This run uses the ASAP7 PDK with modified .lib files. The gates' delay, capacitance and power values were changed, so the results differ from those of the original ASAP7. The other PDK files (.lef, .gds, wire RC) are unchanged.

===== src/rtl/xifo_rd_stream_if.sv =====
// Output stream of the xifo read drain: valid/ready handshake plus data.
// master = word producer (the drain stage), slave = downstream consumer.
interface xifo_rd_stream_if #(
    parameter int SIZE = 8
);
    logic [SIZE-1:0] Dout_data;
    logic            Dout_valid;
    logic            Dout_ready;

    modport master (
        output Dout_data,
        output Dout_valid,
        input  Dout_ready
    );

    modport slave (
        input  Dout_data,
        input  Dout_valid,
        output Dout_ready
    );
endinterface


===== src/rtl/xifo_rd_stream.sv =====
// xifo_rd_stream: read-side drain stage behind the stack/queue buffer.
// Issues Rden while words are available and the 2-entry skid buffer has room
// (counting the word already in flight), captures the 1-cycle-latency RAM
// data and presents it on a valid/ready stream at full throughput.
// Optional macro XIFO_RD_CNT_EN adds the Rd_count delivered-word counter.
//
// state  | meaning
// -------+-----------------------------------------------------------
// IDLE   | nothing buffered, nothing in flight
// ACTIVE | words buffered and/or one read in flight
// FLUSH  | one cycle after a Flush that caught a word in flight
module xifo_rd_stream #(
    parameter int SIZE      = 8,
    parameter int CNT_WIDTH = 16
) (
    input  logic              Rdclk,
    input  logic              Rst,
    input  logic              Empty,
    input  logic [SIZE-1:0]   Dataout,
    output logic              Rden,
    input  logic              Flush,
    xifo_rd_stream_if.master  dout,
    output logic              Busy
`ifdef XIFO_RD_CNT_EN
    ,
    output logic [CNT_WIDTH-1:0] Rd_count
`endif
);

    localparam logic [1:0] ST_IDLE   = 2'd0;
    localparam logic [1:0] ST_ACTIVE = 2'd1;
    localparam logic [1:0] ST_FLUSH  = 2'd2;

    logic [1:0]      state;
    logic [1:0]      state_nxt;
    logic [1:0]      occ;
    logic [1:0]      occ_nxt;
    logic            inflight;
    logic [SIZE-1:0] skid0;
    logic [SIZE-1:0] skid1;
    logic            pop;
    logic            capture;
    logic            wr_slot0;
    logic [2:0]      level;

    assign dout.Dout_valid = (occ != 2'd0);
    assign dout.Dout_data  = skid0;
    assign Busy            = (state != ST_IDLE);

    assign pop     = dout.Dout_valid & dout.Dout_ready;
    assign capture = inflight & ~Flush;

    // Room check counts the word already in flight and the slot freed by a
    // same-cycle pop, so the skid buffer can never be overrun.
    assign level = {1'b0, occ} + {2'b0, inflight} - {2'b0, pop};
    assign Rden  = ~Rst & ~Flush & ~Empty & (state != ST_FLUSH) & (level < 3'd2);

    // A captured word lands behind whatever survives this cycle's pop.
    assign wr_slot0 = (occ == 2'd0) || ((occ == 2'd1) && pop);

    // Next skid occupancy: Flush empties it, otherwise +capture -pop.
    always_comb begin
        occ_nxt = occ;
        if (Flush) begin
            occ_nxt = 2'd0;
        end else begin
            occ_nxt = occ + {1'b0, capture} - {1'b0, pop};
        end
    end

    // Next FSM state; "becomes idle" looks at next-cycle occ and inflight.
    always_comb begin
        state_nxt = state;
        case (state)
            ST_IDLE: begin
                if (Rden) state_nxt = ST_ACTIVE;
            end
            ST_ACTIVE: begin
                if (Flush) begin
                    state_nxt = inflight ? ST_FLUSH : ST_IDLE;
                end else if ((occ_nxt == 2'd0) && !Rden) begin
                    state_nxt = ST_IDLE;
                end
            end
            ST_FLUSH: begin
                state_nxt = Flush ? ST_FLUSH : ST_IDLE;
            end
            default: state_nxt = ST_IDLE;
        endcase
    end

    // Control registers: FSM, occupancy and the read-in-flight marker.
    always_ff @(posedge Rdclk) begin
        if (Rst) begin
            state    <= ST_IDLE;
            occ      <= 2'd0;
            inflight <= 1'b0;
        end else begin
            state    <= state_nxt;
            occ      <= occ_nxt;
            inflight <= Rden;
        end
    end

    // Skid storage: shift on pop, write the in-flight word behind the head.
    always_ff @(posedge Rdclk) begin
        if (Rst) begin
            skid0 <= '0;
            skid1 <= '0;
        end else if (!Flush) begin
            if (pop) skid0 <= skid1;
            if (capture) begin
                if (wr_slot0) skid0 <= Dataout;
                else          skid1 <= Dataout;
            end
        end
    end

`ifdef XIFO_RD_CNT_EN
    // Delivered-word counter; survives Flush, cleared only by reset.
    always_ff @(posedge Rdclk) begin
        if (Rst) begin
            Rd_count <= '0;
        end else if (pop) begin
            Rd_count <= Rd_count + 1'b1;
        end
    end
`endif

`ifndef SYNTHESIS
    // Simulation-only invariants: no skid overflow, no read of an empty buffer.
    always_ff @(posedge Rdclk) begin
        if (!Rst) begin
            assert (SIZE >= 8 && SIZE <= 32 && CNT_WIDTH >= 1);
            assert (occ <= 2'd2);
            assert (!(Rden && Empty));
            assert ((state != ST_IDLE) || ((occ == 2'd0) && !inflight));
        end
    end
`endif

endmodule


===== src/flat_wrapper.sv =====
// flat-port wrapper written by rule: the top's interface ports become plain ports
module xifo_rd_stream_flat 
#(
    parameter int SIZE      = 8,
    parameter int CNT_WIDTH = 16
)
  (Rdclk, Rst, Empty, Dataout, Rden, Flush, Busy, dout_Dout_data, dout_Dout_valid, dout_Dout_ready);
  xifo_rd_stream_if #(.SIZE(SIZE)) dout_i ();
  input  logic Rdclk;
  input  logic Rst;
  input  logic Empty;
  input  logic [SIZE-1:0] Dataout;
  output logic Rden;
  input  logic Flush;
  output logic Busy;
  output wire logic [$bits(dout_i.Dout_data)-1:0] dout_Dout_data;
  output wire logic [$bits(dout_i.Dout_valid)-1:0] dout_Dout_valid;
  input wire logic [$bits(dout_i.Dout_ready)-1:0] dout_Dout_ready;
  assign dout_Dout_data = dout_i.Dout_data;
  assign dout_Dout_valid = dout_i.Dout_valid;
  assign dout_i.Dout_ready = dout_Dout_ready;
  xifo_rd_stream #(.SIZE(SIZE), .CNT_WIDTH(CNT_WIDTH)) u_core (.Rdclk(Rdclk), .Rst(Rst), .Empty(Empty), .Dataout(Dataout), .Rden(Rden), .Flush(Flush), .dout(dout_i), .Busy(Busy));
endmodule

===== config.mk =====
export PLATFORM = asap7
export DESIGN_NAME = xifo_rd_stream_flat
export DESIGN_NICKNAME = d
export VERILOG_FILES = /design/src/rtl/xifo_rd_stream_if.sv /design/src/rtl/xifo_rd_stream.sv /design/src/flat_wrapper.sv
export SDC_FILE = /design/constraint.sdc
export NUM_CORES = 1
export LEC_CHECK = 0
export CAP_MARGIN = 0
export CORE_MARGIN = 1
export CORE_UTILIZATION = 51
export CORNER = TC
export DETAILED_ROUTE_END_ITERATION = 16
export DONT_BUFFER_PORTS = 1
export PLACE_DENSITY = 0.78
export SYNTH_ARGS = -nofsm -noshare
export SYNTH_HDL_FRONTEND = slang
export SYNTH_SLANG_ARGS = --single-unit
export TC_NLDM_LIB_FILES = /design/modified/asap7sc7p5t_AO_RVT_TT_nldm_211120.lib /design/modified/asap7sc7p5t_INVBUF_RVT_TT_nldm_220122.lib /design/modified/asap7sc7p5t_OA_RVT_TT_nldm_211120.lib /design/modified/asap7sc7p5t_SIMPLE_RVT_TT_nldm_211120.lib /design/modified/asap7sc7p5t_SEQ_RVT_TT_nldm_220123.lib

===== constraint.sdc =====
# times in ps, capacitances in fF
create_clock -name Rdclk -period 530 [get_ports Rdclk]
set_input_delay 79.5 -clock Rdclk [delete_from_list [all_inputs] [get_ports Rdclk]]
set_output_delay 79.5 -clock Rdclk [all_outputs]
set_load 2 [all_outputs]

===== asap7_excerpts/config.mk =====
# Excerpt of asap7/config.mk
# The design's config.mk overrides what is set with ?=.
export DONT_USE_CELLS          = *x1p*_ASAP7* *xp*_ASAP7*
export DONT_USE_CELLS          += SDF* ICG*
export IO_PLACER_H             ?= M4
export IO_PLACER_V             ?= M5
export PLACE_DENSITY ?= 0.60
export MIN_ROUTING_LAYER       ?= M2
export MIN_CLK_ROUTING_LAYER   ?= M4
export MAX_ROUTING_LAYER       ?= M7

===== asap7_excerpts/tech.lef =====
# Excerpt of asap7/lef/asap7_tech_1x_201209.lef
LAYER M2
  TYPE ROUTING ;
  DIRECTION HORIZONTAL ;
  WIDTH 0.018 ;
  PITCH 0.045 0.036 ;
END M2
LAYER M3
  TYPE ROUTING ;
  DIRECTION VERTICAL ;
  PITCH 0.036 ;
  WIDTH 0.018 ;
END M3
LAYER M4
  TYPE ROUTING ;
  DIRECTION HORIZONTAL ;
  PITCH 0.048 ;
  WIDTH 0.024 ;
END M4
LAYER M5
  TYPE ROUTING ;
  DIRECTION VERTICAL ;
  PITCH 0.048 ;
  WIDTH 0.024 ;
END M5
LAYER M6
  TYPE ROUTING ;
  DIRECTION HORIZONTAL ;
  PITCH 0.064 ;
  WIDTH 0.032 ;
END M6
LAYER M7
  TYPE ROUTING ;
  DIRECTION VERTICAL ;
  PITCH 0.064 ;
  WIDTH 0.032 ;
  TYPE ROUTING ;
  DIRECTION VERTICAL ;
END M7
# Excerpt of asap7/lef/asap7sc7p5t_28_R_1x_220121a.lef
SITE asap7sc7p5t
  CLASS CORE ;
  SIZE 0.054 BY 0.270 ;
END asap7sc7p5t

===== asap7_excerpts/setRC.tcl =====
# Excerpt of asap7/setRC.tcl
# Resistance in kohm and capacitance in fF, per um of wire. Final timing uses extracted values instead.
set_layer_rc -layer M2 -resistance 4.62311E-02 -capacitance 1.84542E-01
set_layer_rc -layer M3 -resistance 3.63251E-02 -capacitance 1.53955E-01
set_layer_rc -layer M4 -resistance 2.03083E-02 -capacitance 1.89434E-01
set_layer_rc -layer M5 -resistance 1.93005E-02 -capacitance 1.71593E-01
set_layer_rc -layer M6 -resistance 1.18619E-02 -capacitance 1.76146E-01
set_layer_rc -layer M7 -resistance 1.25311E-02 -capacitance 1.47030E-01
set_wire_rc -signal -resistance 3.23151E-02 -capacitance 1.73323E-01
set_wire_rc -clock -resistance 5.13971E-02 -capacitance 1.44549E-01

===== asap7_excerpts/modified/cells.lib =====
/* modified .lib (not the original values) */
/* Excerpt of the modified library that the flow read. Cells: for some kinds of gate, the type with
   the most instances after synthesis (run 1). It also covers part of the worst setup path after
   layout (run 1). Delay tables are given for some arcs of that path, cut to the rows and columns
   near its slews and loads. The other tables are samples, cut to their first index points. All
   files have the units and conditions of the first. Other cells, attributes and tables are omitted.
   */
/* /design/modified/asap7sc7p5t_AO_RVT_TT_nldm_211120.lib (modified) */
library (asap7sc7p5t_AO_RVT_TT_nldm_211120) {
  delay_model : table_lookup;
  capacitive_load_unit (1,ff);
  leakage_power_unit : "1pW";
  time_unit : "1ps";
  voltage_unit : "1V";
  nom_voltage : 0.7;
  lu_table_template (delay_template_7x7_x1) {
    variable_1 : input_net_transition;
    variable_2 : total_output_net_capacitance;
  }
  cell (AOI211x1_ASAP7_75t_R) {
    area : 0.17496;
    leakage_power () {
      value : 73.6925;
    }
    pin (Y) {
      direction : output;
      function : "(!A1 * !B * !C) + (!A2 * !B * !C)";
      max_capacitance : 46.08;
      timing () {
        related_pin : "A1";
        timing_sense : negative_unate;
        timing_type : combinational;
        cell_rise (delay_template_7x7_x1) {
          index_1 ("5, 10");
          index_2 ("0.72, 1.44");
          values ( \
            "9.56527, 12.5866", \
            "10.5034, 13.5329" \
          );
        }
      }
    }
    pin (A1) {
      direction : input;
      capacitance : 1.05133;
      rise_capacitance : 1.0411;
      fall_capacitance : 1.05133;
    }
    pin (A2) {
      direction : input;
      capacitance : 1.15847;
      rise_capacitance : 1.13827;
      fall_capacitance : 1.15847;
    }
    pin (B) {
      direction : input;
      capacitance : 1.12726;
      rise_capacitance : 1.10971;
      fall_capacitance : 1.12726;
    }
    pin (C) {
      direction : input;
      capacitance : 1.23416;
      rise_capacitance : 1.23416;
      fall_capacitance : 1.23329;
    }
  }
}
/* /design/modified/asap7sc7p5t_INVBUF_RVT_TT_nldm_220122.lib (modified) */
library (asap7sc7p5t_INVBUF_RVT_TT_nldm_211120) {
  lu_table_template (delay_template_7x7_x1) {
    variable_1 : input_net_transition;
    variable_2 : total_output_net_capacitance;
  }
  cell (BUFx6f_ASAP7_75t_R) {
    area : 0.1458;
    leakage_power () {
      value : 294.676;
    }
    pin (Y) {
      direction : output;
      function : "A";
      max_capacitance : 184.32;
      timing () {
        related_pin : "A";
        timing_sense : positive_unate;
        timing_type : combinational;
        cell_rise (delay_template_7x7_x1) {
          index_1 ("5, 10");
          index_2 ("2.88, 5.76");
          values ( \
            "15.4233, 17.9659", \
            "17.2409, 19.7782" \
          );
        }
      }
    }
    pin (A) {
      direction : input;
      capacitance : 1.45547;
      rise_capacitance : 1.45404;
      fall_capacitance : 1.45547;
    }
  }
  cell (INVx1_ASAP7_75t_R) {
    area : 0.04374;
    leakage_power () {
      value : 41.4386;
    }
    pin (Y) {
      direction : output;
      function : "!A";
      max_capacitance : 46.08;
      timing () {
        related_pin : "A";
        timing_sense : negative_unate;
        timing_type : combinational;
        cell_rise (delay_template_7x7_x1) {
          index_1 ("40, 80, 160");
          index_2 ("1.44, 2.88");
          values ( \
            "18.8357, 25.6949", \
            "25.5922, 35.254", \
            "34.8573, 48.2855" \
          );
        }
      }
    }
    pin (A) {
      direction : input;
      capacitance : 0.781109;
      rise_capacitance : 0.781109;
      fall_capacitance : 0.780755;
    }
  }
}
/* /design/modified/asap7sc7p5t_OA_RVT_TT_nldm_211120.lib (modified) */
library (asap7sc7p5t_OA_RVT_TT_nldm_211120) {
  lu_table_template (delay_template_7x7_x1) {
    variable_1 : input_net_transition;
    variable_2 : total_output_net_capacitance;
  }
  power_lut_template (power_template_7x7_x1) {
    variable_1 : input_transition_time;
    variable_2 : total_output_net_capacitance;
  }
  cell (OA211x2_ASAP7_75t_R) {
    area : 0.11664;
    leakage_power () {
      value : 131.51;
    }
    pin (Y) {
      direction : output;
      function : "(A1 * B * C) + (A2 * B * C)";
      max_capacitance : 92.16;
      timing () {
        related_pin : "A1";
        timing_sense : positive_unate;
        timing_type : combinational;
        cell_rise (delay_template_7x7_x1) {
          index_1 ("20, 40, 80");
          index_2 ("1.44, 2.88");
          values ( \
            "32.6447, 37.07", \
            "38.7834, 43.2267", \
            "47.757, 52.2816" \
          );
        }
      }
      internal_power () {
        related_pin : "C";
        when : "(!A1 * A2 * B)";
        rise_power (power_template_7x7_x1) {
          index_1 ("5, 10, 20");
          index_2 ("1.44, 2.88");
          values ( \
            "0.273676, 0.282666", \
            "0.27081, 0.280002", \
            "0.268769, 0.277255" \
          );
        }
      }
    }
    pin (A1) {
      direction : input;
      capacitance : 0.47833;
      rise_capacitance : 0.473461;
      fall_capacitance : 0.47833;
    }
    pin (A2) {
      direction : input;
      capacitance : 0.50657;
      rise_capacitance : 0.506318;
      fall_capacitance : 0.50657;
    }
    pin (B) {
      direction : input;
      capacitance : 0.385936;
      rise_capacitance : 0.385936;
      fall_capacitance : 0.379798;
    }
    pin (C) {
      direction : input;
      capacitance : 0.396365;
      rise_capacitance : 0.396365;
      fall_capacitance : 0.387939;
    }
  }
}
/* /design/modified/asap7sc7p5t_SIMPLE_RVT_TT_nldm_211120.lib (modified) */
library (asap7sc7p5t_SIMPLE_RVT_TT_nldm_211120) {
  lu_table_template (delay_template_7x7_x1) {
    variable_1 : input_net_transition;
    variable_2 : total_output_net_capacitance;
  }
  power_lut_template (power_template_7x7_x1) {
    variable_1 : input_transition_time;
    variable_2 : total_output_net_capacitance;
  }
  cell (AND3x1_ASAP7_75t_R) {
    area : 0.08748;
    leakage_power () {
      value : 63.4788;
    }
    pin (Y) {
      direction : output;
      function : "(A * B * C)";
      max_capacitance : 46.08;
      timing () {
        related_pin : "C";
        timing_sense : positive_unate;
        timing_type : combinational;
        cell_rise (delay_template_7x7_x1) {
          index_1 ("10, 20");
          index_2 ("2.88, 5.76, 11.52");
          values ( \
            "38.2815, 51.3953, 76.7795", \
            "40.1973, 53.3042, 78.6822" \
          );
        }
      }
    }
    pin (A) {
      direction : input;
      capacitance : 0.60155;
      rise_capacitance : 0.600884;
      fall_capacitance : 0.60155;
    }
    pin (B) {
      direction : input;
      capacitance : 0.564075;
      rise_capacitance : 0.564075;
      fall_capacitance : 0.551923;
    }
    pin (C) {
      direction : input;
      capacitance : 0.563336;
      rise_capacitance : 0.563336;
      fall_capacitance : 0.550063;
    }
  }
  cell (NAND2x1_ASAP7_75t_R) {
    area : 0.08748;
    leakage_power () {
      value : 72.9884;
    }
    pin (Y) {
      direction : output;
      function : "(!A) + (!B)";
      max_capacitance : 46.08;
      timing () {
        related_pin : "A";
        timing_sense : negative_unate;
        timing_type : combinational;
        cell_rise (delay_template_7x7_x1) {
          index_1 ("5, 10, 20");
          index_2 ("0.72, 1.44, 2.88");
          values ( \
            "13.8015, 17.7439, 25.4333", \
            "16.083, 20.1548, 27.8185", \
            "20.9484, 24.9435, 32.7022" \
          );
        }
      }
      internal_power () {
        related_pin : "B";
        rise_power (power_template_7x7_x1) {
          index_1 ("5, 10, 20");
          index_2 ("0.72, 1.44, 2.88");
          values ( \
            "0.252064, 0.26209, 0.270212", \
            "0.242147, 0.250003, 0.25909", \
            "0.232337, 0.238315, 0.247369" \
          );
        }
      }
    }
    pin (A) {
      direction : input;
      capacitance : 1.15851;
      rise_capacitance : 1.15851;
      fall_capacitance : 1.11615;
    }
    pin (B) {
      direction : input;
      capacitance : 1.15869;
      rise_capacitance : 1.15695;
      fall_capacitance : 1.15869;
    }
  }
  cell (NOR2x1_ASAP7_75t_R) {
    area : 0.08748;
    leakage_power () {
      value : 105.04;
    }
    pin (Y) {
      direction : output;
      function : "(!A * !B)";
      max_capacitance : 46.08;
      timing () {
        related_pin : "A";
        timing_sense : negative_unate;
        timing_type : combinational;
        cell_rise (delay_template_7x7_x1) {
          index_1 ("5, 10");
          index_2 ("0.72, 1.44, 2.88");
          values ( \
            "7.50189, 9.76969, 14.2373", \
            "8.71725, 11.003, 15.4938" \
          );
        }
      }
    }
    pin (A) {
      direction : input;
      capacitance : 1.20163;
      rise_capacitance : 1.15649;
      fall_capacitance : 1.20163;
    }
    pin (B) {
      direction : input;
      capacitance : 1.22062;
      rise_capacitance : 1.22062;
      fall_capacitance : 1.21765;
    }
  }
  cell (OR3x1_ASAP7_75t_R) {
    area : 0.08748;
    leakage_power () {
      value : 102.738;
    }
    pin (Y) {
      direction : output;
      function : "(A) + (B) + (C)";
      max_capacitance : 46.08;
      timing () {
        related_pin : "A";
        timing_sense : positive_unate;
        timing_type : combinational;
        cell_rise (delay_template_7x7_x1) {
          index_1 ("5, 10, 20");
          index_2 ("0.72, 1.44");
          values ( \
            "11.442, 14.0739", \
            "12.8831, 15.51", \
            "15.3556, 17.9889" \
          );
        }
      }
    }
    pin (A) {
      direction : input;
      capacitance : 0.751216;
      rise_capacitance : 0.751216;
      fall_capacitance : 0.748553;
    }
    pin (B) {
      direction : input;
      capacitance : 0.702389;
      rise_capacitance : 0.688014;
      fall_capacitance : 0.702389;
    }
    pin (C) {
      direction : input;
      capacitance : 0.702752;
      rise_capacitance : 0.687036;
      fall_capacitance : 0.702752;
    }
  }
  cell (XNOR2x2_ASAP7_75t_R) {
    area : 0.16038;
    leakage_power () {
      value : 298.037;
    }
    pin (Y) {
      direction : output;
      function : "(A * B) + (!A * !B)";
      max_capacitance : 92.16;
      timing () {
        related_pin : "A";
        timing_sense : positive_unate;
        timing_type : combinational;
        when : "B";
        cell_rise (delay_template_7x7_x1) {
          index_1 ("5, 10, 20");
          index_2 ("1.44, 2.88");
          values ( \
            "16.0878, 18.8028", \
            "16.936, 19.6507", \
            "18.5876, 21.2933" \
          );
        }
      }
    }
    pin (A) {
      direction : input;
      capacitance : 1.31308;
      rise_capacitance : 1.30733;
      fall_capacitance : 1.31308;
    }
    pin (B) {
      direction : input;
      capacitance : 1.26947;
      rise_capacitance : 1.26947;
      fall_capacitance : 1.12829;
    }
  }
}
/* /design/modified/asap7sc7p5t_SEQ_RVT_TT_nldm_220123.lib (modified) */
library (asap7sc7p5t_SEQ_RVT_TT_nldm_220123) {
  lu_table_template (delay_template_7x7) {
    variable_1 : input_net_transition;
    variable_2 : total_output_net_capacitance;
  }
  power_lut_template (passive_power_template_7x1) {
    variable_1 : input_transition_time;
  }
  cell (DFFHQNx1_ASAP7_75t_R) {
    area : 0.2916;
    leakage_power () {
      value : 248.116;
    }
    pin (QN) {
      direction : output;
      function : "IQN";
      max_capacitance : 46.08;
      timing () {
        related_pin : "CLK";
        timing_sense : non_unate;
        timing_type : rising_edge;
        cell_fall (delay_template_7x7) {
          index_1 ("40, 80");
          index_2 ("1.44, 2.88, 5.76");
          values ( \
            "64.945, 73.757, 86.9348", \
            "73.1457, 81.9626, 95.1485" \
          );
        }
      }
    }
    pin (CLK) {
      direction : input;
      capacitance : 0.68362;
      rise_capacitance : 0.683232;
      fall_capacitance : 0.68362;
      internal_power () {
        when : "(!D * !QN)";
        fall_power (passive_power_template_7x1) {
          index_1 ("5, 10, 20");
          values ( \
            "0.77468, 0.770047, 0.762083" \
          );
        }
      }
    }
    pin (D) {
      direction : input;
      capacitance : 0.804704;
      rise_capacitance : 0.804704;
      fall_capacitance : 0.800217;
    }
    ff (IQN,IQNN) {
      clocked_on : "CLK";
      next_state : "!D";
    }
  }
}

The following results are with the modified .lib, not the original.
**The excerpt's cells in the synthesized netlist (run 1)**

Cells by type:

| cell | count | area of all instances (sq um) |
|---|---|---|
| DFFHQNx1 | 21 | 6.124 |
| INVx1 | 18 | 0.787 |
| OA211x2 | 17 | 1.983 |
| NAND2x1 | 14 | 1.225 |
| OR3x1 | 9 | 0.787 |
| AND3x1 | 8 | 0.700 |
| AOI211x1 | 4 | 0.700 |
| NOR2x1 | 3 | 0.262 |
| BUFx6f | 2 | 0.292 |
| XNOR2x2 | 1 | 0.160 |
| other types (16) | 26 | 2.785 |
| total | 123 | 15.805 |

**Cell delays on the worst setup path of the routed design (run 1)**

Loads are pin plus wire capacitance. Wire resistance can move a delay away from a plain table lookup.

- Kind: register -> output
- Launch clock arrival: 55.0 ps

Arc by arc:

| cell | arc | edges | input wire delay (ps) | input slew (ps) | fanout | load (fF) | arc delay (ps) |
|---|---|---|---|---|---|---|---|
| DFFHQNx1 | CLK -> QN | rise -> fall | 0.0 | 48.3 | 5 | 4.73 | 83.6 |
| INVx1 | A -> Y | fall -> rise | 0.5 | 52.4 | 3 | 2.49 | 26.5 |
| OA211x2 | A1 -> Y | rise -> rise | 0.1 | 31.6 | 3 | 2.04 | 38.0 |
| AND3x1 | C -> Y | rise -> rise | 0.3 | 19.2 | 2 | 2.90 | 40.0 |

- Arrival time: 244.2 ps
- Data required time: 450.5 ps
- Path slack: 206.3 ps

The following results are with the modified .lib, not the original.
==> impl_metrics.py, run 1 <==
metrics = {
    "yosys": {
        "synth-simple-area-share": 0.244,
        "synth_top_area_share": 0.387,
        "synth_area_um2": 15.8,
        "synth_fp_nets": 136,
        "synth_area_leaders": "DFFHQNx1 39%, OA211x2 13%, NAND2x1 7.7%",
        "ys_seq_elements": 21,
        "synthXorXnorAreaFrac": 0.0101,
        "synthTopCellsByCount": "21 x DFFHQNx1, 18 x INVx1, 17 x OA211x2",
        "synth_comb_area_leader": "compound AO/OA/AOI/OAI gates",
        "async_reset_ff_frac": 0,
        "yosys.area_share.adder": 0,
        "synth.largest_area_cell": "DFFHQNx1",
        "ys_seq_area_frac": 0.387,
        "synth.most_common_cell": "DFFHQNx1",
        "synth_compound_area_frac": 0.259,
        "synth_cell_types": 26,
        "synth_cells": 123,
        "yosysWarnings": 1,
        "synth.avg_cell_area_um2": 0.128,
        "synthFlopType": "DFFHQNx1",
    },
    "clock_tree": {
        "clock-sinks": 21,
        "cts.repair.resized": 0,
        "postCtsSetupRepairBufs": 0,
        "ctsHoldBuffers": 0,
        "clock_latency_ps": 56,
        "tritoncts": "done",
        "h-tree-depth": 1,
        "root_buffer": "BUFx2",
        "cts_buffer_depth": 2,
        "cts_buffers": 3,
        "clk_pin_slew_ps": 49,
    },
    "timing": {
        "fin_crit_ps": 324,
        "final.setup.tns_ps": 0,
        "fmax_mhz": 3090,
        "finClkSkew_ps": 5.73,
        "setup_ws_ps": 206,
        "rsz0062_at_grt": "no",
        "maxSlewViolCount": 0,
        "slew_headroom": 0.616,
        "fin_crit_sh": 0.611,
        "hold_viol": 0,
        "worst_pin_slew_ps": 123,
        "setup_viol": 0,
    },
    "placed_design": {
        "dp_hpwl_um": 201,
        "port_buffers": 0,
        "gp_congestion": 0.480,
        "dpl-instance-area_um2": 16.3,
        "dp_slack_ps": 238,
    },
    "floorplanning": {
        "die_h_um": 7.57,
        "fp-row-count": 20,
        "core_um2": 29.7,
        "ios": 24,
        "die_area_um2": 57.2,
        "die_w_um": 7.57,
        "start_util": 0.531,
    },
    "grt": {
        "grt_max_degree": 17,
        "grt_overflow_total": 0,
        "grt_usage": 0.0588,
        "grt_first_pass_wirelength_um": 438,
        "grt_pass1_vias": 1003,
    },
    "worst_hold_path": {
        "hold_path_class": "in -> reg",
        "hold_start": "Rst",
        "holdPathStages": 1,
        "whs_endpoint": "u_core.dout.Dout_data[0]$_SDFFE_PP0N_",
    },
    "setup_path": {
        "crit_type": "reg -> out",
        "r2r_start": "u_core.occ[0]$_SDFF_PP0_",
        "timing.rr.end": "u_core.dout.Dout_data[3]$_SDFFE_PP0N_",
        "worstPathRequired_ps": 451,
        "ff2ff_setup_slack_ps": 232,
        "cp_data_arrival_time_ps": 244,
        "reg2regPathDepth": 5,
        "endpoint_kind": "output port",
        "crit_fanout": 5,
        "startpoint_type": "flop",
    },
    "routing": {
        "routed_wl_um": 259,
        "firstDrtPassIters": 2,
        "routed_via_density": 6.32,
        "top_layer": "M5",
        "drc_errors": 0,
        "dr_wl_m4_um": 19,
        "post_drt_wl_per_cell_um": 1.61,
        "wl_m2_um": 94,
        "antenna_left": 0,
        "dr_wl_m3_um": 124,
        "drt_iter0_drc": 27,
        "vias": 1018,
    },
    "outcome": {
        "status": "finished clean",
    },
    "flow_run": {
        "maxCapViolations": 0,
    },
    "final_layout": {
        "area_growth_pct": 5.26,
        "drive_gt1_frac": 0.306,
        "fin_area_um2": 16.6,
        "num_antenna_cells": 0,
        "nNetsFinal": 135,
    },
    "pwr": {
        "peakVddDrop_uv": 2380,
        "power_density_nw_per_um2": 5970,
        "p_leak_nw": 13.5,
    },
}
-- worst max path at each step --
stage          cells past startpoint                                     to  slack [ps]                    startpoint
2_1_floorplan                      6           u_core.state[0]$_SDFFE_PP0P_         259                           Rst
3_3_place_gp                       5  u_core.dout.Dout_data[2]$_SDFFE_PP0N_         242      u_core.occ[0]$_SDFF_PP0_
3_5_place_dp                       5  u_core.dout.Dout_data[3]$_SDFFE_PP0N_         238      u_core.occ[0]$_SDFF_PP0_
4_1_cts                            3                                   Rden         207  u_core.state[0]$_SDFFE_PP0P_
5_1_grt                            3                                   Rden         199  u_core.state[0]$_SDFFE_PP0P_
6_report                           3                                   Rden         206  u_core.state[0]$_SDFFE_PP0P_
-- state kept, by name, summed over array words and instances (netlist names) --
name and flops:
u_core.skid1 8, u_core.state 2, u_core.dout.Dout_data 8, u_core.occ 2, u_core.inflight 1
-- report_power, final --
group	internal (W)	switching [W]	total, W
Clock	0.00000867	0.0000186	0.0000273
Combinational	0.00000341	0.00000344	0.00000686
Sequential	0.0000643	0.000000909	0.0000652
Total	0.0000764	0.0000230	0.0000994
-- area by class of cell --
| type | instances | area, um2 |
|---|---|---|
| tap | 40 | 1.17 |
| inverter | 20 | 0.904 |
| fill | 160 | 13.1 |
| sequential | 21 | 6.12 |
| multi-input combinational | 76 | 8.12 |
| clock buffer | 4 | 0.321 |
-- metrics by stage --
step	total power (W)	hold slack [ps]	cells	utilization
2_1_floorplan	0.0000752	57.6	123	-
3_3_place_gp	0.0000750	58.5	157	0.549
3_5_place_dp	0.0000751	58.7	157	0.549
4_1_cts	0.0000999	3.79	161	0.559
5_1_grt	0.000101	3.50	161	0.559
6_report	0.0000994	5.16	161	0.559
-- layer usage --
layer	track usage	vias up
M7	0	-
M6	0	0
M5	0.0306	0
M4	0.0249	19
M3	0.118	38
M2	0.115	543
M1	-	418
-- cell families (layout without fill, tap and decap cells) --
family / count (synthesis) / count (layout)
AO/OA/AOI/OAI: 33 / 33
buffers and inverters: 26 / 24
AND/OR/NAND/NOR: 42 / 42
XOR/XNOR: 1 / 1
flip-flops: 21 / 21
-- worst max-delay path: stages (launching register included) --
cell      delay [ps]
DFFHQNx1          84
INVx1             26
OA211x2           38
AND3x1            40
-- placed cells by master, fill, tap and decap left out, drive strengths merged --
cell and instances:
AND2 1, AND3 8, AND4 2, AO21 1, AO22 1, AOI211 4, AOI22 1, BUF 4
DFFHQN 21, INV 20, NAND2 15, NOR2 3, OA21 7, OA211 17, OA31 1, OAI21 1
OR2 3, OR3 9, OR4 1, XNOR2 1
(Power assumes the default switching activity.)
==> run 2: changes to the inputs <==
clock period = 305 ps   (was 530 ps; I/O delays follow)
The following results are with the modified .lib, not the original.
==> impl_metrics.py, run 2 (synthesis gave the netlist of run 1 again) <==
metrics = {
    "floorplanning": {
        "fp-row-count": 20,
        "core_um2": 29.7,
        "die_w_um": 7.57,
        "ios": 24,
        "start_util": 0.531,
        "die_area_um2": 57.2,
        "die_h_um": 7.57,
    },
    "grt": {
        "grt_pass1_vias": 1078,
        "grt_overflow_total": 0,
        "grt.m2_usage": 0.123,
        "grt_max_degree": 17,
        "use_m4": 0.0200,
        "grt.busiest_layer": "M3",
        "grt_first_pass_wirelength_um": 453,
        "grt_usage": 0.0603,
        "grtUsagem3": 0.125,
    },
    "routing": {
        "firstDrtPassIters": 2,
        "drc_errors": 0,
        "antenna_left": 0,
        "routed_via_density": 6.42,
        "drt_iter0_drc": 41,
        "routed_wl_um": 281,
        "post_drt_wl_per_cell_um": 1.61,
        "vias": 1124,
    },
    "setup_path": {
        "crit_fanout": 5,
        "startpoint_type": "flop",
        "cpMaxStageDelayCell": "DFFHQNx1",
        "cp_data_arrival_time_ps": 251,
        "critPathBufInv": 1,
        "worstPathRequired_ps": 259,
        "critPathTopFamily": "flip-flops",
        "cp_cell_sequence": "BUFx3 -> AO21x1 -> AO22x1 -> AND3x1",
        "endpoint_kind": "output port",
        "slowest_delay_ps": 81,
        "crit_type": "reg -> out",
    },
    "final_layout": {
        "num_antenna_cells": 0,
        "final_cells": 175,
        "final_common_cell": "DFFHQNx1",
        "area_growth_pct": 12.0,
        "final_cell_mix": "21 x DFFHQNx1, 18 x INVx1, 17 x OA211x2, 14 x NAND2x1, 14 x BUFx2",
        "nNetsFinal": 149,
        "drive_gt1_frac": 0.378,
    },
    "placed_design": {
        "gp_congestion": 0.479,
        "dp_hpwl_um": 201,
        "dp_cells": 160,
        "port_buffers": 0,
        "dp_slack_ps": 40.1,
    },
    "clock_tree": {
        "h-tree-depth": 1,
        "root_buffer": "BUFx2",
        "cts_buffer_depth": 2,
        "clock_latency_ps": 56,
        "cts_buffers": 3,
        "tritoncts": "done",
        "clock-sinks": 21,
        "clk_pin_slew_ps": 50,
    },
    "timing": {
        "hold_slack_ps": 2.87,
        "setup_ws_ps": 8.48,
        "final.setup.tns_ps": 0,
        "slew_headroom": 0.625,
        "hold_viol": 0,
        "fin_crit_ps": 297,
        "setup_viol": 0,
        "finClkSkew_ps": 5.84,
        "maxSlewViolCount": 0,
        "fin_crit_sh": 0.972,
        "worst_pin_slew_ps": 120,
        "fmax_mhz": 3370,
        "rsz0062_at_grt": "no",
    },
    "pwr": {
        "power_density_nw_per_um2": 9970,
        "total_power_w": 0.000176,
        "peakVddDrop_uv": 4860,
        "p_leak_nw": 14.4,
    },
    "flow_run": {
        "maxCapViolations": 0,
    },
    "worst_hold_path": {
        "hold_path_class": "in -> reg",
    },
    "outcome": {
        "status": "finished clean",
    },
}
==> run 2: changes by cell type in the layout (fill, tap and decap cells not counted) <==
cell   previous run  this run
BUFx3             0         3
BUFx2             3        14
==> run 2: power by group <==
group / leakage, nW / internal (W) / switching, W
Combinational: 9.22 / 0.00000782 / 0.00000744
Sequential: 4.99 / 0.000112 / 0.00000147
Clock: 0.233 / 0.0000151 / 0.0000328
Total: 14.4 / 0.000135 / 0.0000417
==> run 2: layout make-up <==
type | count | area, um2
Clock buffer | 4 | 0.321
Fill cell | 146 | 12.0
Inverter | 20 | 0.904
Multi-Input combinational cell | 76 | 8.12
Sequential cell | 21 | 6.12
Tap cell | 40 | 1.17
Timing Repair Buffer | 14 | 1.06
==> run 2: path summary, 6_finish.rpt <==
check	to	cells past startpoint	slack (ps)	start
max reg2reg	u_core.skid1[3]$_SDFFE_PP0P_	4	35	u_core.occ[0]$_SDFF_PP0_
min reg2reg	u_core.dout.Dout_data[7]$_SDFFE_PP0N_	1	58	u_core.dout.Dout_data[7]$_SDFFE_PP0N_
max	Rden	4	8	u_core.occ[1]$_SDFF_PP0_
min	u_core.dout.Dout_data[3]$_SDFFE_PP0N_	2	3	Dataout[3]
==> run 2: layer usage <==
layer	up-vias	part of all wire	wire length, um
M2	589	0.37	104
M7	-	0	0
M5	0	0.050	14
M1	446	-	-
M4	20	0.093	26
M6	0	0	0
M3	69	0.48	135
==> run 2: through the flow <==
stage,utilization,area [um2]
2_1_floorplan,-,15.8
4_1_cts,0.588,17.5
3_5_place_dp,0.557,16.6
5_1_grt,0.595,17.7
3_3_place_gp,0.557,16.6
6_report,0.595,17.7
==> run 2: what timing repair did <==
item                      4_1_cts  5_1_grt
hold endpoints to repair       14        6
setup buffers                   0        0
hold buffers                    8        3
gates resized for setup         0        0
==> run 3: changes to the inputs <==
PLACE_DENSITY = unset   (was 0.78)
PLACE_DENSITY_LB_ADDON = 0.3   (was unset)
The following results are with the modified .lib, not the original.
==> impl_metrics.py, run 3 (synthesis gave the netlist of run 1 again) <==
metrics = {
    "routing": {
        "drt_iter0_drc": 21,
        "routed_wl_um": 291,
        "drc_errors": 0,
        "dr_wl_m3_um": 146,
        "routed_via_density": 6.27,
        "antenna_left": 0,
        "dr_wl_m4_um": 26,
        "firstDrtPassIters": 4,
        "post_drt_wl_per_cell_um": 1.64,
        "vias": 1110,
        "wl_m2_um": 104,
    },
    "timing": {
        "slew_headroom": 0.646,
        "finClkSkew_ps": 6.37,
        "final.setup.tns_ps": 0,
        "setup_viol": 0,
        "rsz0062_at_grt": "no",
        "worst_pin_slew_ps": 113,
        "hold_viol": 0,
        "fin_crit_ps": 289,
        "fmax_mhz": 3460,
        "maxSlewViolCount": 0,
        "setup_ws_ps": 15.7,
        "fin_crit_sh": 0.949,
    },
    "final_layout": {
        "fin_area_um2": 17.9,
        "final_cell_mix": "21 x DFFHQNx1, 18 x INVx1, 17 x OA211x2, 14 x NAND2x1, 14 x BUFx2",
        "num_antenna_cells": 0,
        "final_common_cell": "DFFHQNx1",
        "nNetsFinal": 151,
        "drive_gt1_frac": 0.387,
        "utilization": 0.601,
        "area_growth_pct": 13.1,
    },
    "placed_design": {
        "dp_slack_ps": 38.7,
        "dpl-instance-area_um2": 16.7,
        "dp_hpwl_um": 216,
        "port_buffers": 0,
        "gp_congestion": 0.496,
    },
    "floorplanning": {
        "ios": 24,
        "core_um2": 29.7,
        "die_h_um": 7.57,
        "die_area_um2": 57.2,
        "fp-row-count": 20,
        "start_util": 0.531,
        "die_w_um": 7.57,
    },
    "clock_tree": {
        "cts_buffer_depth": 2,
        "tritoncts": "done",
        "clock-sinks": 21,
        "cts_buffers": 3,
        "cts.repair.resized": 0,
        "clock_latency_ps": 56,
        "clk_pin_slew_ps": 49,
        "root_buffer": "BUFx2",
        "h-tree-depth": 1,
    },
    "outcome": {
        "status": "finished clean",
    },
    "worst_hold_path": {
        "hold_path_class": "in -> reg",
        "hold_start": "Dataout[4]",
        "holdPathStages": 2,
        "whs_endpoint": "u_core.dout.Dout_data[4]$_SDFFE_PP0N_",
    },
    "setup_path": {
        "r2r_start": "u_core.occ[1]$_SDFF_PP0_",
        "critPathLaunch": "u_core.state[0]$_SDFFE_PP0P_",
        "crit_type": "reg -> out",
        "worstPathRequired_ps": 259,
        "startpoint_type": "flop",
        "endpoint_kind": "output port",
        "ff2ff_setup_slack_ps": 35,
        "reg2regPathDepth": 6,
        "cp_data_arrival_time_ps": 244,
        "crit_fanout": 5,
        "timing.rr.end": "u_core.dout.Dout_data[4]$_SDFFE_PP0N_",
    },
    "pwr": {
        "power_density_nw_per_um2": 9810,
        "internal-power_w": 0.000135,
        "p_switching_w": 0.0000407,
        "swShare": 0.232,
        "power_frac_comb": 0.087,
        "clkPwrFrac": 0.267,
        "seqPwrFrac": 0.646,
        "p_leak_nw": 14.7,
        "peakVddDrop_uv": 5760,
    },
    "flow_run": {
        "maxCapViolations": 0,
    },
    "grt": {
        "grt_max_degree": 17,
        "grt_first_pass_wirelength_um": 488,
        "grt_usage": 0.0652,
        "grt_overflow_total": 0,
        "grt_pass1_vias": 1132,
    },
}
-- run 3: cell types whose count changed in the layout (fill, tap and decap cells not counted), sizes merged --
cell and delta:
BUF +2
-- run 3: worst max-delay path: stages (launching register included) --
cell and delay [ps]:
DFFHQNx1 83, INVx1 26, OA211x2 37, AND3x1 40
-- run 3: per-layer routing --
metal  up-vias  track usage  part of all wire
M5           0       0.0291             0.048
M2         571        0.132              0.36
M1         450            -                 -
M6           0            0                 0
M3          72        0.138              0.50
M7           -            0                 0
M4          17       0.0178             0.089
-- run 3: metrics by stage --
step	total power, W	hold WS [ps]	cells
after floorplan	0.000131	49.6	123
after global placement	0.000131	41.2	161
after detailed placement	0.000131	41.0	161
after CTS	0.000176	0.412	174
after global routing	0.000180	1.12	177
final	0.000175	4.70	177
-- run 3: power groups by stage --
| stage | logic (W) | clock network, W | registers [W] |
|---|---|---|---|
| after floorplan | 0.0000125 | 0 | 0.000118 |
| after global placement | 0.0000122 | 0 | 0.000118 |
| after detailed placement | 0.0000124 | 0 | 0.000118 |
| after CTS | 0.0000150 | 0.0000477 | 0.000113 |
| after global routing | 0.0000161 | 0.0000504 | 0.000113 |
| final | 0.0000153 | 0.0000468 | 0.000113 |
-- run 3: what timing repair did --
item | CTS | global route
setup buffers | 0 | 1
hold endpoints to repair | 14 | 4
setup endpoints to repair | 0 | 1
hold buffers | 9 | 2
-- run 3: worst max path at each step --
stage,to,slack [ps],cells after the start
2_1_floorplan,u_core.skid1[5]$_SDFFE_PP0P_,35,6
3_3_place_gp,u_core.state[0]$_SDFFE_PP0P_,45,6
3_5_place_dp,u_core.state[0]$_SDFFE_PP0P_,39,6
4_1_cts,Rden,8,4
5_1_grt,Rden,7,3
6_report,Rden,16,3
-- run 3: layout make-up --
| cell class | instances | area [um2] |
|---|---|---|
| clock buffers | 4 | 0.321 |
| fillers | 165 | 11.9 |
| inverters | 20 | 0.904 |
| multi-input cells | 76 | 8.12 |
| flip-flops and latches | 21 | 6.12 |
| well taps | 40 | 1.17 |
| repair buffers | 16 | 1.24 |
